### config.mk
export PLATFORM = ihp-sg13g2
export DESIGN_NAME = rx_byte_assembler_flat
export DESIGN_NICKNAME = d
export VERILOG_FILES = /design/src/rtl/rx_byte_assembler_if.sv /design/src/rtl/rx_byte_assembler.sv /design/src/flat_wrapper.sv
export SDC_FILE = /design/constraint.sdc
export NUM_CORES = 1
export LEC_CHECK = 0
export BUFFER_PORTS_ARGS = -buffer_cell sg13g2_buf_2
export CELL_PAD_IN_SITES_DETAIL_PLACEMENT = 0
export CELL_PAD_IN_SITES_GLOBAL_PLACEMENT = 1
export CORE_MARGIN = 20
export CORE_UTILIZATION = 40
export CTS_BUF_LIST = sg13g2_buf_2 sg13g2_buf_4 sg13g2_buf_8
export CTS_CLUSTER_DIAMETER = 50
export DETAILED_ROUTE_END_ITERATION = 8
export PLACE_DENSITY_LB_ADDON = 0.1
export SLEW_MARGIN = 20
export SYNTH_ARGS = -nofsm -noshare
export SYNTH_HDL_FRONTEND = slang
export SYNTH_SLANG_ARGS = --single-unit
export TNS_END_PERCENT = 10
### constraint.sdc
create_clock -name clk -period 2.6 [get_ports clk]
set_input_delay 0.26 -clock clk [delete_from_list [all_inputs] [get_ports clk]]
set_output_delay 0.26 -clock clk [all_outputs]
set_load 0.05 [all_outputs]
### src/rtl/rx_byte_assembler_if.sv
// rx_byte_assembler_if: bit-level frame events in, byte-level frame events out
interface rx_byte_assembler_if;
    logic       in_soc;
    logic       in_eoc;
    logic       in_error;
    logic       in_data_valid;
    logic       in_data;
    logic       out_soc;
    logic       out_eoc;
    logic       out_error;
    logic       out_data_valid;
    logic [7:0] out_data;
    logic [2:0] out_data_bits;
    modport master (
        output in_soc, in_eoc, in_error, in_data_valid, in_data,
        input  out_soc, out_eoc, out_error, out_data_valid, out_data, out_data_bits
    );
    modport slave (
        input  in_soc, in_eoc, in_error, in_data_valid, in_data,
        output out_soc, out_eoc, out_error, out_data_valid, out_data, out_data_bits
    );
endinterface

### src/rtl/rx_byte_assembler.sv
// rx_byte_assembler: packs LSB-first rx bits into bytes; RX_BYTE_PARITY_EN adds odd-parity check per byte
module rx_byte_assembler #(
    parameter int MAX_BYTES = 0
) (
    input  logic              clk,
    input  logic              rst,
    rx_byte_assembler_if.slave rx
);
    localparam int BCW = MAX_BYTES > 0 ? $clog2(MAX_BYTES + 2) : 1;
    localparam logic [BCW-1:0] BC_SAT = BCW'(MAX_BYTES + 1);
`ifdef RX_BYTE_PARITY_EN
    typedef enum logic [1:0] {IDLE, DATA, PARITY, ERROR} state_t;
`else
    typedef enum logic [1:0] {IDLE, DATA, ERROR} state_t;
`endif
    state_t         state_q, state_d;
    logic [2:0]     bit_cnt_q, bit_cnt_d;
    logic [BCW-1:0] byte_cnt_q, byte_cnt_d, byte_inc;
    logic [7:0]     shreg_q, shreg_d;
    logic           soc_q, soc_d, eoc_q, eoc_d, err_q, err_d, dv_q, dv_d;
    logic [7:0]     data_q, data_d;
    logic [2:0]     bits_q, bits_d;
    logic           limit_hit;

    assign limit_hit = (MAX_BYTES != 0) && (byte_cnt_q == BCW'(MAX_BYTES));
    assign byte_inc  = byte_cnt_q == BC_SAT ? byte_cnt_q : byte_cnt_q + 1'b1;

    // frame FSM: SOC restarts from any state; errors and EOC outrank data bits
    always_comb begin
        state_d    = state_q;
        bit_cnt_d  = bit_cnt_q;
        byte_cnt_d = byte_cnt_q;
        shreg_d    = shreg_q;
        soc_d      = 1'b0;
        eoc_d      = 1'b0;
        err_d      = 1'b0;
        dv_d       = 1'b0;
        data_d     = 8'd0;
        bits_d     = 3'd0;
        if (rx.in_soc) begin
            soc_d      = 1'b1;
            state_d    = DATA;
            bit_cnt_d  = 3'd0;
            byte_cnt_d = '0;
            shreg_d    = 8'd0;
        end else if (state_q == IDLE) begin
            state_d = IDLE;
        end else if (state_q == ERROR) begin
            if (rx.in_eoc) begin
                eoc_d   = 1'b1;
                state_d = IDLE;
            end
        end else if (rx.in_error) begin
            err_d   = 1'b1;
            eoc_d   = rx.in_eoc;
            state_d = rx.in_eoc ? IDLE : ERROR;
        end else if (rx.in_eoc) begin
            eoc_d   = 1'b1;
            state_d = IDLE;
            dv_d    = bit_cnt_q != 3'd0;
            bits_d  = bit_cnt_q;
            data_d  = dv_d ? shreg_q : 8'd0;
`ifdef RX_BYTE_PARITY_EN
            err_d   = state_q == PARITY;
`endif
        end else if (rx.in_data_valid) begin
`ifdef RX_BYTE_PARITY_EN
            if (state_q == PARITY) begin
                shreg_d = 8'd0;
                if (^{shreg_q, rx.in_data} && !limit_hit) begin
                    dv_d       = 1'b1;
                    data_d     = shreg_q;
                    byte_cnt_d = byte_inc;
                    state_d    = DATA;
                end else begin
                    err_d   = 1'b1;
                    state_d = ERROR;
                end
            end else begin
                shreg_d[bit_cnt_q] = rx.in_data;
                bit_cnt_d          = bit_cnt_q + 3'd1;
                if (bit_cnt_q == 3'd7) state_d = PARITY;
            end
`else
            shreg_d[bit_cnt_q] = rx.in_data;
            bit_cnt_d          = bit_cnt_q + 3'd1;
            if (bit_cnt_q == 3'd7) begin
                shreg_d = 8'd0;
                if (limit_hit) begin
                    err_d   = 1'b1;
                    state_d = ERROR;
                end else begin
                    dv_d       = 1'b1;
                    data_d     = {rx.in_data, shreg_q[6:0]};
                    byte_cnt_d = byte_inc;
                end
            end
`endif
        end
    end

    // state, counters and registered single-cycle output pulses
    always_ff @(posedge clk) begin
        if (rst) begin
            state_q    <= IDLE;
            bit_cnt_q  <= 3'd0;
            byte_cnt_q <= '0;
            shreg_q    <= 8'd0;
            soc_q      <= 1'b0;
            eoc_q      <= 1'b0;
            err_q      <= 1'b0;
            dv_q       <= 1'b0;
            data_q     <= 8'd0;
            bits_q     <= 3'd0;
        end else begin
            state_q    <= state_d;
            bit_cnt_q  <= bit_cnt_d;
            byte_cnt_q <= byte_cnt_d;
            shreg_q    <= shreg_d;
            soc_q      <= soc_d;
            eoc_q      <= eoc_d;
            err_q      <= err_d;
            dv_q       <= dv_d;
            data_q     <= data_d;
            bits_q     <= bits_d;
        end
    end

    assign rx.out_soc        = soc_q;
    assign rx.out_eoc        = eoc_q;
    assign rx.out_error      = err_q;
    assign rx.out_data_valid = dv_q;
    assign rx.out_data       = data_q;
    assign rx.out_data_bits  = bits_q;
endmodule
### src/flat_wrapper.sv
// flat-port wrapper written by rule: the top's interface ports become plain ports
module rx_byte_assembler_flat 
#(
    parameter int MAX_BYTES = 0
)
  (clk, rst, rx_in_soc, rx_in_eoc, rx_in_error, rx_in_data_valid, rx_in_data, rx_out_soc, rx_out_eoc, rx_out_error, rx_out_data_valid, rx_out_data, rx_out_data_bits);
  rx_byte_assembler_if rx_i ();
  input  logic clk;
  input  logic rst;
  input wire logic [$bits(rx_i.in_soc)-1:0] rx_in_soc;
  input wire logic [$bits(rx_i.in_eoc)-1:0] rx_in_eoc;
  input wire logic [$bits(rx_i.in_error)-1:0] rx_in_error;
  input wire logic [$bits(rx_i.in_data_valid)-1:0] rx_in_data_valid;
  input wire logic [$bits(rx_i.in_data)-1:0] rx_in_data;
  output wire logic [$bits(rx_i.out_soc)-1:0] rx_out_soc;
  output wire logic [$bits(rx_i.out_eoc)-1:0] rx_out_eoc;
  output wire logic [$bits(rx_i.out_error)-1:0] rx_out_error;
  output wire logic [$bits(rx_i.out_data_valid)-1:0] rx_out_data_valid;
  output wire logic [$bits(rx_i.out_data)-1:0] rx_out_data;
  output wire logic [$bits(rx_i.out_data_bits)-1:0] rx_out_data_bits;
  assign rx_i.in_soc = rx_in_soc;
  assign rx_i.in_eoc = rx_in_eoc;
  assign rx_i.in_error = rx_in_error;
  assign rx_i.in_data_valid = rx_in_data_valid;
  assign rx_i.in_data = rx_in_data;
  assign rx_out_soc = rx_i.out_soc;
  assign rx_out_eoc = rx_i.out_eoc;
  assign rx_out_error = rx_i.out_error;
  assign rx_out_data_valid = rx_i.out_data_valid;
  assign rx_out_data = rx_i.out_data;
  assign rx_out_data_bits = rx_i.out_data_bits;
  rx_byte_assembler #(.MAX_BYTES(MAX_BYTES)) u_core (.clk(clk), .rst(rst), .rx(rx_i));
endmodule
### ihp-sg13g2_excerpts/config.mk
# Some lines of ihp-sg13g2/config.mk
# A value set with ?= is a default, which the design's own settings replace.
export DONT_USE_CELLS += \
sg13g2_lgcp_1 \
sg13g2_sighold \
sg13g2_slgcp_1 \
sg13g2_dfrbp_2
export IO_PLACER_V ?= Metal2
export IO_PLACER_H ?= Metal3
export CORE_MARGIN ?= 17.5
export PLACE_DENSITY ?= 0.65
export MIN_ROUTING_LAYER    ?= Metal2
export MAX_ROUTING_LAYER    ?= Metal5
### ihp-sg13g2_excerpts/tech.lef
# Some lines of ihp-sg13g2/lef/sg13g2_tech.lef
LAYER Metal1
  TYPE ROUTING ;
  DIRECTION HORIZONTAL ;
  PITCH 0.42 ;
  WIDTH 0.16 ;
END Metal1
LAYER Metal2
  TYPE ROUTING ;
  DIRECTION VERTICAL ;
  PITCH 0.48 ;
  WIDTH 0.20 ;
END Metal2
LAYER Metal3
  TYPE ROUTING ;
  DIRECTION HORIZONTAL ;
  PITCH 0.42 ;
  WIDTH 0.20 ;
END Metal3
LAYER Metal4
  TYPE ROUTING ;
  DIRECTION VERTICAL ;
  PITCH 0.48 ;
  WIDTH 0.20 ;
END Metal4
LAYER Metal5
  TYPE ROUTING ;
  DIRECTION HORIZONTAL ;
  PITCH 0.42 ;
  WIDTH 0.20 ;
END Metal5
# Some lines of ihp-sg13g2/lef/sg13g2_stdcell.lef
SITE CoreSite
  CLASS CORE ;
  SIZE 0.48 BY 3.78 ;
END CoreSite
### ihp-sg13g2_excerpts/setRC.tcl
# Some lines of ihp-sg13g2/setRC.tcl
# kohm/um and pF/um, for estimates until the routed wires are extracted.
set_layer_rc -layer Metal2 -resistance 2.53519E-03 -capacitance 1.69121E-04
set_layer_rc -layer Metal3 -resistance 1.54329E-03 -capacitance 1.82832E-04
set_layer_rc -layer Metal4 -resistance 6.31424E-04 -capacitance 1.66454E-04
set_layer_rc -layer Metal5 -resistance 6.84051E-04 -capacitance 8.57431E-05
set_wire_rc -signal -resistance 2.07259E-03 -capacitance 1.73072E-04
set_wire_rc -clock -resistance 2.48603E-03 -capacitance 1.44812E-04
### ihp-sg13g2_excerpts/cells.lib
/* Parts of the Liberty data used for synthesis and timing (excerpt, values as in the source).
   Cells: for some kinds of gate, the type with the most total area after synthesis of the first
   run. Some cells of the worst setup path after synthesis of the first run are included. Some of
   that path's arcs have their delay table, with only the index points near the path's slews and
   loads. Where several tables fit an arc's edges, the slowest sets its delay; tables that set no
   delay on this path are left out. Further tables are examples, with their first few index points
   only. Everything else is left out. */
/* ihp-sg13g2/lib/sg13g2_stdcell_typ_1p20V_25C.lib */
library (sg13g2_stdcell_typ_1p20V_25C) {
  delay_model : table_lookup;
  capacitive_load_unit (1,pf);
  leakage_power_unit : "1pW";
  time_unit : "1ns";
  voltage_unit : "1V";
  nom_temperature : 25;
  nom_voltage : 1.2;
  operating_conditions (sg13g2_stdcell_typ_1p20V_25C) {
    process : 1;
    temperature : 25;
    voltage : 1.2;
  }
  lu_table_template (TIMING_DELAY_7x7ds1) {
    variable_1 : input_net_transition;
    variable_2 : total_output_net_capacitance;
  }
  power_lut_template (passive_POWER_7x1ds1) {
    variable_1 : input_transition_time;
  }
  cell (sg13g2_a21o_1) {
    area : 12.7008;
    pin (X) {
      direction : "output";
      function : "((A1*A2)+B1)";
      max_capacitance : 0.3;
      timing () {
        related_pin : "A1";
        timing_sense : positive_unate;
        timing_type : combinational;
        when : "!B1";
        cell_rise (TIMING_DELAY_7x7ds1) {
          index_1 ("0.0186, 0.0966");
          index_2 ("0.001, 0.0234");
          values ( \
            "0.0807687, 0.15146", \
            "0.116643, 0.187459" \
          );
        }
      }
    }
    pin (A1) {
      direction : "input";
      capacitance : 0.00271758;
    }
    pin (A2) {
      direction : "input";
      capacitance : 0.00280734;
    }
    pin (B1) {
      direction : "input";
      capacitance : 0.00263163;
    }
  }
  cell (sg13g2_a21oi_1) {
    area : 9.072;
    cell_leakage_power : 114.477;
    pin (Y) {
      direction : "output";
      function : "!((A1*A2)+B1)";
      max_capacitance : 0.3;
    }
    pin (A1) {
      direction : "input";
      capacitance : 0.00301392;
    }
    pin (A2) {
      direction : "input";
      capacitance : 0.00304949;
    }
    pin (B1) {
      direction : "input";
      capacitance : 0.00287829;
    }
  }
  cell (sg13g2_and2_1) {
    area : 9.072;
    cell_leakage_power : 137.61;
    pin (X) {
      direction : "output";
      function : "(A*B)";
      max_capacitance : 0.3;
    }
    pin (A) {
      direction : "input";
      capacitance : 0.00254256;
    }
    pin (B) {
      direction : "input";
      capacitance : 0.00253612;
    }
  }
  cell (sg13g2_and4_1) {
    area : 14.5152;
    pin (X) {
      direction : "output";
      function : "(A*B*C*D)";
      max_capacitance : 0.3;
      timing () {
        related_pin : "B";
        timing_sense : positive_unate;
        timing_type : combinational;
        cell_rise (TIMING_DELAY_7x7ds1) {
          index_1 ("0.0186, 0.0966, 0.174");
          index_2 ("0.001, 0.0234");
          values ( \
            "0.127583, 0.210797", \
            "0.157046, 0.240545", \
            "0.18056, 0.26552" \
          );
        }
      }
    }
    pin (A) {
      direction : "input";
      capacitance : 0.00236977;
    }
    pin (B) {
      direction : "input";
      capacitance : 0.00249579;
    }
    pin (C) {
      direction : "input";
      capacitance : 0.00249119;
    }
    pin (D) {
      direction : "input";
      capacitance : 0.00249915;
    }
  }
  cell (sg13g2_buf_2) {
    area : 9.072;
    pin (X) {
      direction : "output";
      function : "A";
      max_capacitance : 0.6;
      timing () {
        related_pin : "A";
        timing_sense : positive_unate;
        timing_type : combinational;
        cell_rise (TIMING_DELAY_7x7ds1) {
          index_1 ("0.0186, 0.0966");
          index_2 ("0.001, 0.0468, 0.078");
          values ( \
            "0.0560683, 0.126202, 0.169967", \
            "0.0935084, 0.164723, 0.20844" \
          );
        }
      }
    }
    pin (A) {
      direction : "input";
      capacitance : 0.00261926;
    }
  }
  cell (sg13g2_dfrbpq_1) {
    area : 48.9888;
    cell_leakage_power : 510.516;
    pin (Q) {
      direction : "output";
      function : "IQ";
      max_capacitance : 0.3;
    }
    pin (CLK) {
      direction : "input";
      capacitance : 0.00276968;
      internal_power () {
        rise_power (passive_POWER_7x1ds1) {
          index_1 ("0.0186, 0.0966, 0.174");
          values ( \
            "0.0110468, 0.0106605, 0.0106869" \
          );
        }
      }
    }
    pin (D) {
      direction : "input";
      capacitance : 0.00141962;
    }
    pin (RESET_B) {
      direction : "input";
      capacitance : 0.00508666;
    }
    ff (IQ,IQN) {
      clear : "RESET_B'";
      clocked_on : "CLK";
      next_state : "D";
    }
  }
  cell (sg13g2_nor2b_2) {
    area : 12.7008;
    pin (Y) {
      direction : "output";
      function : "!(A+!B_N)";
      max_capacitance : 0.6;
      timing () {
        related_pin : "B_N";
        timing_sense : positive_unate;
        timing_type : combinational;
        cell_rise (TIMING_DELAY_7x7ds1) {
          index_1 ("0.0186, 0.0966");
          index_2 ("0.001, 0.0468");
          values ( \
            "0.0785573, 0.213982", \
            "0.116584, 0.252127" \
          );
        }
      }
    }
    pin (A) {
      direction : "input";
      capacitance : 0.00567165;
    }
    pin (B_N) {
      direction : "input";
      capacitance : 0.00268047;
    }
  }
  cell (sg13g2_o21ai_1) {
    area : 9.072;
    cell_leakage_power : 126.64;
    pin (Y) {
      direction : "output";
      function : "!((A1+A2)*B1)";
      max_capacitance : 0.3;
    }
    pin (A1) {
      direction : "input";
      capacitance : 0.00337155;
    }
    pin (A2) {
      direction : "input";
      capacitance : 0.0033406;
    }
    pin (B1) {
      direction : "input";
      capacitance : 0.00320963;
    }
  }
}
* The excerpt's cells in the synthesized netlist of the first run *
instances and area
  cell              number  area of all instances (µm²)
  dfrbpq_1          27      1322.7
  and2_1            11      99.8
  o21ai_1           9       81.6
  a21oi_1           7       63.5
  a21o_1            2       25.4
  nor2b_2           2       25.4
  and4_1            1       14.5
  buf_2             1       9.1
  other types (19)  52      484.4
  all cells         112     2126.4

* Cell delays on the worst setup path before layout of the first run *
OpenSTA, ideal clock, no wires.

launch
  kind = input to register
  arrival at the input port = 0.2600 ns

arcs
  cell     pins      edges         slew at the input (ns)  fanout  load (pF)  cell delay (ns)
  nor2b_2  B_N to Y  rise to rise  0.0000                  6       0.0182     0.1202
  and2_1   B to X    rise to rise  0.0921                  1       0.0027     0.1052
  buf_2    A to X    rise to rise  0.0280                  6       0.0202     0.0900
  a21o_1   A1 to X   rise to rise  0.0526                  1       0.0025     0.1012
  and4_1   B to X    rise to rise  0.0282                  1       0.0014     0.1327

end of the path
  arrival time = 0.8093 ns
  data required time = 2.4799 ns
  slack = 1.6705 ns

==> flow_summary_export.csv, run 1 <==
group,metric,value,unit
outcome,outcome,"finished, final reports clean",
worst_setup_path,worstSetupPathType,"flop to flop",
worst_setup_path,end_kind,"flop",
worst_setup_path,r2r_start,"u_core.bit_cnt_q[2]",
synth,ys_types,27,
floorplanning,die_h,113,µm
sta,finalHoldViolations,0,
synth,ys_seq_elements,27,
route,wl,3530,µm
sta,rsz0062_at_grt,"false",
cts,cts-root-buf,"buf_4",
global_route,grt_pass1_wl,5670,µm
pwr,power.density,288,mW/mm²
floorplanning,tap_cells,0,
synth,synth_top_flop_cell,"dfrbpq_1",
global_route,grt_start_max_net_pins,9,
route,wl_per_cell,21.2,µm
worst_setup_path,cpLargestDelayFamily,"buffers and inverters",
route,via_per_inst,5.31,
sta,final-setup-viol-count,0,
sta,final.setup.tns,0,ns
floorplanning,num_rows,18,
synth,ys_seq_area_frac,0.622,
cts,clock_latency,0.20,ns
cts,hold_buffers,0,
synth,synth.most_common_cell,"dfrbpq_1",
sta,fin_crit,1.12,ns
run,maxCapViolations,0,
synth,synthTopCellsByCount,"dfrbpq_1, and2_1, o21ai_1, a21oi_1, nor2_1",
sta,fin_ws,1.48,ns
worst_setup_path,path_buf_inv,2,
sta,drv_fanout,0,
cts,clk_pin_slew,0.05,ns
min_path,hold_path_depth,2,
cts,cts-resized-gates,0,
cts,clock_sink_count,27,
synth,synth_top_area_cell,"dfrbpq_1",
worst_setup_path,critPathMaxStageDelay,0.23,ns
cells_and_area,drive_above_1_share,0.175,
floorplanning,initial_utilization,0.431,
worst_setup_path,r2r_end,"u_core.shreg_q[2]",
cts,cts_htree_levels,2,
worst_setup_path,cp-start-kind,"flop",
placed_design,dp_hpwl,2760,µm
route,dr_total_vias,881,
cts,numCtsBuffers,5,
sta,tightest_slew,0.187,ns
synth,synth.area.top_cells,"dfrbpq_1, and2_1, o21ai_1, a21oi_1, nor2b_1",
sta,fin_crit_sh,0.430,
floorplanning,io_pins,22,
worst_setup_path,crit_chain,"buf_1 -> buf_1 -> nor2b_1 -> nand4_1 -> a21o_1 -> a21oi_1",
synth,synth_cells,112,
placed_design,place.gp.congestion,0.463,
sta,finalMaxSlewViolations,0,
floorplanning,fp.dieArea,0.0127,mm²
route,first_pass_iters,4,
synth,syn_avg_cell_area,19.0,µm²
route,postRouteAntennaNets,0,
cts,cts_tree,"built",
floorplanning,die_w,113,µm
global_route,grt_pass1_vias,918,
sta,finalClockSkew,0.00654,ns
cells_and_area,antenna_cells,0,
synth,synth_top_area_frac,0.622,
placed_design,io_buffers,21,
route,drtIter0Drc,85,
min_path,hp-class,"input port to flop",
worst_setup_path,crit_path_frequent_cell,"buf_1",
sta,slew_headroom,0.926,
min_path,hp-start,"rst",
pwr,vdd_drop_max,2.70,mV
synth,synth_area,0.00213,mm²
worst_setup_path,cp.arrival,1.19,ns
worst_setup_path,rr_worst_depth,6,
route,drc,0,
min_path,whs_endpoint,"u_core.rx.out_soc",
pwr,leakagePower,154,nW
cts,cts_setup_buffers,0,
cts,cts_buffer_depth,2,
worst_setup_path,r2r_slack,1.48,ns
worst_setup_path,cp_slowest_cell,"dfrbpq_1",
floorplanning,coreArea,0.00493,mm²
placed_design,dp_slack,1.50,ns
worst_setup_path,cp.required,2.67,ns
global_route,grt_overflow,0,
worst_setup_path,worstPathMaxFanout,8,
sta,fmax,0.895,GHz
synth,ys.warnings.count,1,
global_route,antenna_found_initial,0,
cells_and_area,finalNetCount,174,
global_route,gr-usage-all-layers,0.0424,
cells_and_area,areaGrowthSynthToFinish,21.8,%
-- placed cells by master (no fill, tap or decap), types with 3 or more instances in the layout --
| cell | n |
|---|---|
| nand2_1 | 6 |
| nor3_1 | 4 |
| nor2_1 | 7 |
| nor2b_1 | 6 |
| a21oi_1 | 7 |
| inv_1 | 5 |
| buf_1 | 6 |
| nand3_1 | 3 |
| and2_1 | 11 |
| dfrbpq_1 | 27 |
| o21ai_1 | 9 |
| buf_2 | 21 |
| tiehi | 27 |
| buf_4 | 5 |
| nand4_1 | 3 |
-- area by class of cell --
cell class	count	area, µm²
fill	295	2340
multi-input combinational	75	737
clock inverter	1	5.44
timing repair buffer	27	234
sequential	27	1320
clock buffer	5	72.6
tie	27	196
inverter	4	21.8
-- state kept, by name, summed over array words and instances (netlist names) --
signal / count
u_core.rx.out_data_bits: 3
u_core.state_q: 2
u_core.rx.out_soc: 1
u_core.shreg_q: 7
u_core.rx.out_data_valid: 1
u_core.bit_cnt_q: 3
u_core.rx.out_eoc: 1
u_core.rx.out_data: 8
u_core.rx.out_error: 1
-- worst reg2reg max path: stages (launching register included) --
cell and delay (ns):
dfrbpq_1 0.23, buf_1 0.17, buf_1 0.13, nor2b_1 0.10, nand4_1 0.16, a21o_1 0.15
a21oi_1 0.06
-- kinds of logic after synthesis --
kind of cell    share of synthesized area
other cells                       0.00341
buf+inv                            0.0282
simple gates                        0.220
compound gates                     0.0972
mux                               0.00853
xor+xnor                           0.0205
flops                               0.622
-- power breakdown --
group	switching [mW]	internal [mW]	total (mW)
Combinational	0.0163	0.00711	0.0235
Clock	0.0865	0.0723	0.159
Sequential	0.000966	0.562	0.563
Total	0.104	0.642	0.746
-- worst max-delay path by stage --
| stage | startpoint | depth (start not counted) | slack [ns] | endpoint |
|---|---|---|---|---|
| global route | u_core.bit_cnt_q[2] | 6 | 1.38 | u_core.shreg_q[2] |
| global placement | rx_in_data_valid | 5 | 1.51 | u_core.shreg_q[0] |
| CTS | u_core.bit_cnt_q[2] | 6 | 1.48 | u_core.shreg_q[2] |
| detailed placement | rx_in_soc | 5 | 1.50 | u_core.rx.out_data[4] |
| finish | u_core.bit_cnt_q[2] | 6 | 1.48 | u_core.shreg_q[2] |
| floorplan | rx_in_data_valid | 5 | 1.67 | u_core.shreg_q[0] |
-- layer usage --
layer	share of wire	global-route usage	wire length [µm]	vias up
Metal5	0	0	0	-
Metal4	0.022	0	76	0
Metal3	0.42	0.0624	1480	13
Metal2	0.56	0.114	1970	383
Metal1	-	-	-	485
-- metrics by stage --
| step | hold slack [ns] | cells | instance area [µm²] | utilization | power (mW) |
|---|---|---|---|---|---|
| floorplan | 0.253 | 138 | 2320 | - | 0.585 |
| global placement | 0.273 | 160 | 2510 | 0.509 | 0.594 |
| detailed placement | 0.275 | 160 | 2510 | 0.509 | 0.594 |
| CTS | 0.183 | 166 | 2590 | 0.525 | 0.751 |
| global route | 0.181 | 166 | 2590 | 0.525 | 0.770 |
| finish | 0.188 | 166 | 2590 | 0.525 | 0.746 |
Note: power is estimated with default switching activity, not from simulation.
==> run 2, diff against run 1 <==
==> constraint.sdc (replaced) <==
create_clock -name clk -period 1.2 [get_ports clk]
set_input_delay 0.12 -clock clk [delete_from_list [all_inputs] [get_ports clk]]
set_output_delay 0.12 -clock clk [all_outputs]
set_load 0.05 [all_outputs]
==> run 2 against run 1 <==
Effect of this change:
- clock-buffer cell count unchanged
- core utilization unchanged
- non-clock buffer count unchanged
- sequential share of layout area unchanged
- fmax up 8.8%
- clock skew down 0.0033 ns
- first-iteration DRC count down 55%
- die area unchanged
==> flow_summary_export.csv, run 2 (synthesized netlist as in run 1, its figures left out) <==
group,metric,value,unit
cells_and_area,largest_register_ffs,8,
cts,cts_setup_buffers,0,
global_route,grt_overflow,0,
cells_and_area,antenna_cells,0,
run,maxCapViolations,0,
worst_setup_path,r2r_slack,0.17,ns
worst_setup_path,r2r_end,"u_core.shreg_q[5]",
pwr,p_comb_frac,0.031,
sta,drv_fanout,0,
worst_setup_path,worstSetupEndpoint,"u_core.shreg_q[5]",
sta,slew_headroom,0.929,
worst_setup_path,crit_chain,"nor2b_2 -> nand3_1 -> or4_1 -> a21oi_1",
cells_and_area,drive_above_1_share,0.175,
cts,cts-resized-gates,0,
worst_setup_path,cp-startpoint,"u_core.state_q[0]",
floorplanning,tap_cells,0,
pwr,p_int,1.39,mW
floorplanning,fp.dieArea,0.0127,mm²
sta,rsz0062_at_grt,"false",
cts,hold_buffers,0,
worst_setup_path,cpLargestDelayFamily,"simple AND/OR/NAND/NOR gates",
sta,finalHoldViolations,0,
pwr,leakagePower,154,nW
sta,finalClockSkew,0.00321,ns
cts,cts-root-buf,"buf_4",
pwr,power.density,621,mW/mm²
global_route,gr-usage-all-layers,0.0383,
placed_design,io_buffers,21,
cells_and_area,finalNetCount,174,
sta,fin_crit,1.03,ns
worst_setup_path,cp.required,1.27,ns
cts,numCtsBuffers,5,
worst_setup_path,end_kind,"flop",
sta,fmax,0.975,GHz
pwr,seq_power_share,0.760,
sta,tightest_slew,0.178,ns
pwr,vdd_drop_max,1.68,mV
route,wl,3260,µm
pwr,power.switching,0.216,mW
worst_setup_path,path_buf_inv,0,
global_route,grt_pass1_wl,5230,µm
floorplanning,io_pins,22,
worst_setup_path,critPathMaxStageDelay,0.21,ns
cells_and_area,final_cell_mix,"dfrbpq_1, tiehi, buf_2",
pwr,p_sw_frac,0.134,
cells_and_area,n_fill_cell,292,
global_route,antenna_found_initial,0,
route,first_pass_iters,4,
route,via_per_inst,5.17,
sta,fin_crit_sh,0.855,
worst_setup_path,worstPathMaxFanout,7,
cells_and_area,areaGrowthSynthToFinish,21.8,%
route,dr_total_vias,859,
sta,final-setup-viol-count,0,
route,wl_per_cell,19.6,µm
floorplanning,die_h,113,µm
placed_design,place.gp.congestion,0.463,
route,drc,0,
min_path,hp-class,"input port to flop",
cts,clk_pin_slew,0.05,ns
placed_design,place_inst,160,
cts,cts_buffer_depth,2,
cells_and_area,instances_no_fill,166,
cells_and_area,finish.utilization,0.525,
pwr,clockPowerShare,0.209,
sta,final.setup.tns,0,ns
outcome,outcome,"finished, final reports clean",
floorplanning,die_w,113,µm
global_route,grt_start_max_net_pins,9,
worst_setup_path,cp-start-kind,"flop",
worst_setup_path,worstSetupPathType,"flop to flop",
cts,clock_sink_count,27,
route,postRouteAntennaNets,0,
worst_setup_path,cp_slowest_cell,"dfrbpq_1",
placed_design,dp_hpwl,2500,µm
floorplanning,num_rows,18,
sta,holdWs,0.0505,ns
cts,clock_latency,0.19,ns
worst_setup_path,crit_cells,4,
worst_setup_path,cp.arrival,1.09,ns
floorplanning,coreArea,0.00493,mm²
cells_and_area,seq_area,0.00132,mm²
cts,cts_tree,"built",
sta,finalMaxSlewViolations,0,
cts,cts_htree_levels,2,
worst_setup_path,r2r_start,"u_core.state_q[0]",
cells_and_area,multiInputGateArea,737,µm²
route,drtIter0Drc,38,
global_route,grt_pass1_vias,872,
floorplanning,initial_utilization,0.431,
worst_setup_path,rr_worst_depth,4,
## run 2: cell counts in the layout (fill, tap and decap cells not counted)
Identical to the previous run, type by type.
## run 2: power groups by stage
stage | registers (mW) | logic (mW) | clock network [mW]
6_report | 1.22 | 0.0497 | 0.336
3_5_place_dp | 1.24 | 0.0492 | 0
4_1_cts | 1.22 | 0.0492 | 0.353
5_1_grt | 1.22 | 0.0568 | 0.386
3_3_place_gp | 1.24 | 0.0492 | 0
2_1_floorplan | 1.24 | 0.0265 | 0
## run 2: worst reg2reg max path, delay by kind of cell, from the launching register on
family,cells,stage delay [ns]
flip-flops,1,0.21
AND/OR/NAND/NOR,3,0.60
AO/OA/AOI/OAI,1,0.08
## run 2: final cells by class
| type | instances | share of cell area |
|---|---|---|
| clock buffers | 5 | 0.0280 |
| clock inverters | 1 | 0.00210 |
| inverters | 4 | 0.00841 |
| multi-input cells | 75 | 0.285 |
| flip-flops and latches | 27 | 0.511 |
| tie cells | 27 | 0.0757 |
| repair buffers | 27 | 0.0904 |
## run 2: metal layers
metal   vias to the layer above  track usage  wire length (µm)
Metal3                       20       0.0592              1410
Metal2                      350       0.0993              1770
Metal4                        0            0                73
Metal5                        -            0                 0
Metal1                      489            -                 -
## run 2: worst min path at each step
stage	start	to	depth (start not counted)
floorplan	rst	u_core.rx.out_soc	1
global placement	rst	u_core.rx.out_soc	2
detailed placement	rst	u_core.rx.out_soc	2
CTS	rst	u_core.rx.out_soc	2
global route	rst	u_core.rx.out_soc	2
finish	rst	u_core.rx.out_soc	2
## run 2: stage by stage
| stage | setup slack [ns] | total power, mW | area (µm²) |
|---|---|---|---|
| finish | 0.174 | 1.61 | 2590 |
| global route | 0.0859 | 1.66 | 2590 |
| CTS | 0.182 | 1.62 | 2590 |
| detailed placement | 0.204 | 1.29 | 2510 |
| global placement | 0.198 | 1.29 | 2510 |
| floorplan | 0.315 | 1.27 | 2320 |
==> run 3, diff against run 2 <==
==> constraint.sdc (replaced) <==
create_clock -name clk -period 0.98 [get_ports clk]
set_input_delay 0.098 -clock clk [delete_from_list [all_inputs] [get_ports clk]]
set_output_delay 0.098 -clock clk [all_outputs]
set_load 0.05 [all_outputs]
==> run 3 against run 2 <==
Effect of this change:
- worst setup slack worse by 0.12 ns
- critical path depth stayed put
- wire length is 1.6% higher
- fmax is 11% higher
- cell count is 4.2% higher
- critical path type unchanged
- largest power group unchanged
==> flow_summary_export.csv, run 3 (synthesized netlist as in run 1, its figures left out) <==
group,metric,value,unit
outcome,outcome,"finished, final reports clean",
worst_setup_path,r2r_slack,0.06,ns
floorplanning,fp.dieArea,0.0127,mm²
sta,holdWs,0.0300,ns
floorplanning,die_w,113,µm
sta,rsz0062_at_grt,"true",
cells_and_area,final_cell_mix,"tiehi, dfrbpq_1, buf_2",
sta,finalClockSkew,0.00521,ns
cells_and_area,largest_register_ffs,8,
pwr,vdd_drop_max,4.89,mV
sta,fin_crit_sh,0.944,
cts,cts_htree_levels,2,
min_path,hp-class,"input port to flop",
worst_setup_path,worstPathMaxFanout,7,
floorplanning,die_h,113,µm
route,drtIter0Drc,34,
pwr,power.density,738,mW/mm²
placed_design,place.gp.congestion,0.464,
global_route,grt_start_max_net_pins,9,
route,first_pass_iters,2,
global_route,grt_overflow,0,
cts,clk_pin_slew,0.05,ns
global_route,antenna_found_initial,0,
sta,drv_fanout,0,
placed_design,dp_hpwl,2560,µm
floorplanning,tap_cells,0,
sta,fin_ws,0.0551,ns
sta,tightest_slew,0.167,ns
placed_design,dp_slack,0.0512,ns
worst_setup_path,cp.required,1.05,ns
worst_setup_path,end_kind,"flop",
cts,clock_latency,0.19,ns
route,wl_per_cell,19.1,µm
sta,slew_headroom,0.933,
floorplanning,io_pins,22,
global_route,grt_pass1_wl,5510,µm
route,dr_total_vias,861,
cells_and_area,areaGrowthSynthToFinish,25.6,%
sta,finalHoldViolations,0,
route,wl,3310,µm
route,drc,0,
global_route,gr-usage-all-layers,0.0401,
cts,numCtsBuffers,5,
cells_and_area,finish.utilization,0.542,
cells_and_area,drive_above_1_share,0.220,
sta,final-setup-viol-count,0,
cts,cts_tree,"built",
cts,cts-root-buf,"buf_4",
floorplanning,num_rows,18,
run,maxCapViolations,0,
sta,fmax,1.08,GHz
floorplanning,initial_utilization,0.431,
route,via_per_inst,4.98,
cts,clock_sink_count,27,
placed_design,io_buffers,21,
global_route,grt_pass1_vias,961,
sta,fin_crit,0.925,ns
cells_and_area,finalNetCount,181,
floorplanning,coreArea,0.00493,mm²
worst_setup_path,worstSetupPathType,"flop to flop",
sta,finalMaxSlewViolations,0,
worst_setup_path,cp-start-kind,"flop",
cts,cts_buffer_depth,2,
cells_and_area,layout_commonest_cell,"tiehi",
cells_and_area,antenna_cells,0,
pwr,leakagePower,150,nW
route,postRouteAntennaNets,0,
worst_setup_path,cp.arrival,1.00,ns
[run 3: report_power, final]
group | switching [mW] | internal [mW]
logic | 0.0439 | 0.0213
registers | 0.00173 | 1.49
clock network | 0.218 | 0.192
[run 3: worst paths after layout]
| kind | startpoint | endpoint | depth (start not counted) |
|---|---|---|---|
| min reg2reg | u_core.shreg_q[6] | u_core.rx.out_data[6] | 1 |
| max reg2reg | u_core.state_q[0] | u_core.shreg_q[0] | 4 |
| max | u_core.state_q[0] | u_core.shreg_q[0] | 4 |
| min | rst | u_core.rx.out_soc | 2 |
[run 3: worst max-delay path: stages (launching register included)]
cell	delay, ns
dfrbpq_2	0.19
nor2b_2	0.17
and2_2	0.18
a21o_1	0.12
and4_1	0.14
[run 3: repair_timing]
item	in CTS	in global routing
endpoints found under the setup margin	0	15
setup buffers	0	2
gates resized for setup	0	8
hold endpoints to repair	0	0
hold buffers	0	0
[run 3: metal layers]
metal   global-route usage  up-vias  wire [µm]
Metal1                   -      497          -
Metal2               0.103      362       1860
Metal3              0.0624        2       1440
Metal4                   0        0          7
Metal5                   0        -          0
[run 3: cell type report]
cell class | count | area, µm²
timing repair buffer | 34 | 294
fill | 286 | 2260
sequential | 27 | 1330
clock buffer | 5 | 72.6
multi-input combinational | 75 | 753
clock inverter | 1 | 5.44
tie | 27 | 196
inverter | 4 | 21.8
[run 3: stage by stage]
stage	cells	area (µm²)	setup TNS [ns]	power (mW)
2_1_floorplan	138	2320	0	1.55
3_3_place_gp	165	2550	0	1.58
3_5_place_dp	165	2550	0	1.58
4_1_cts	171	2630	0	1.98
5_1_grt	173	2670	-0.112	2.03
6_report	173	2670	0	1.97
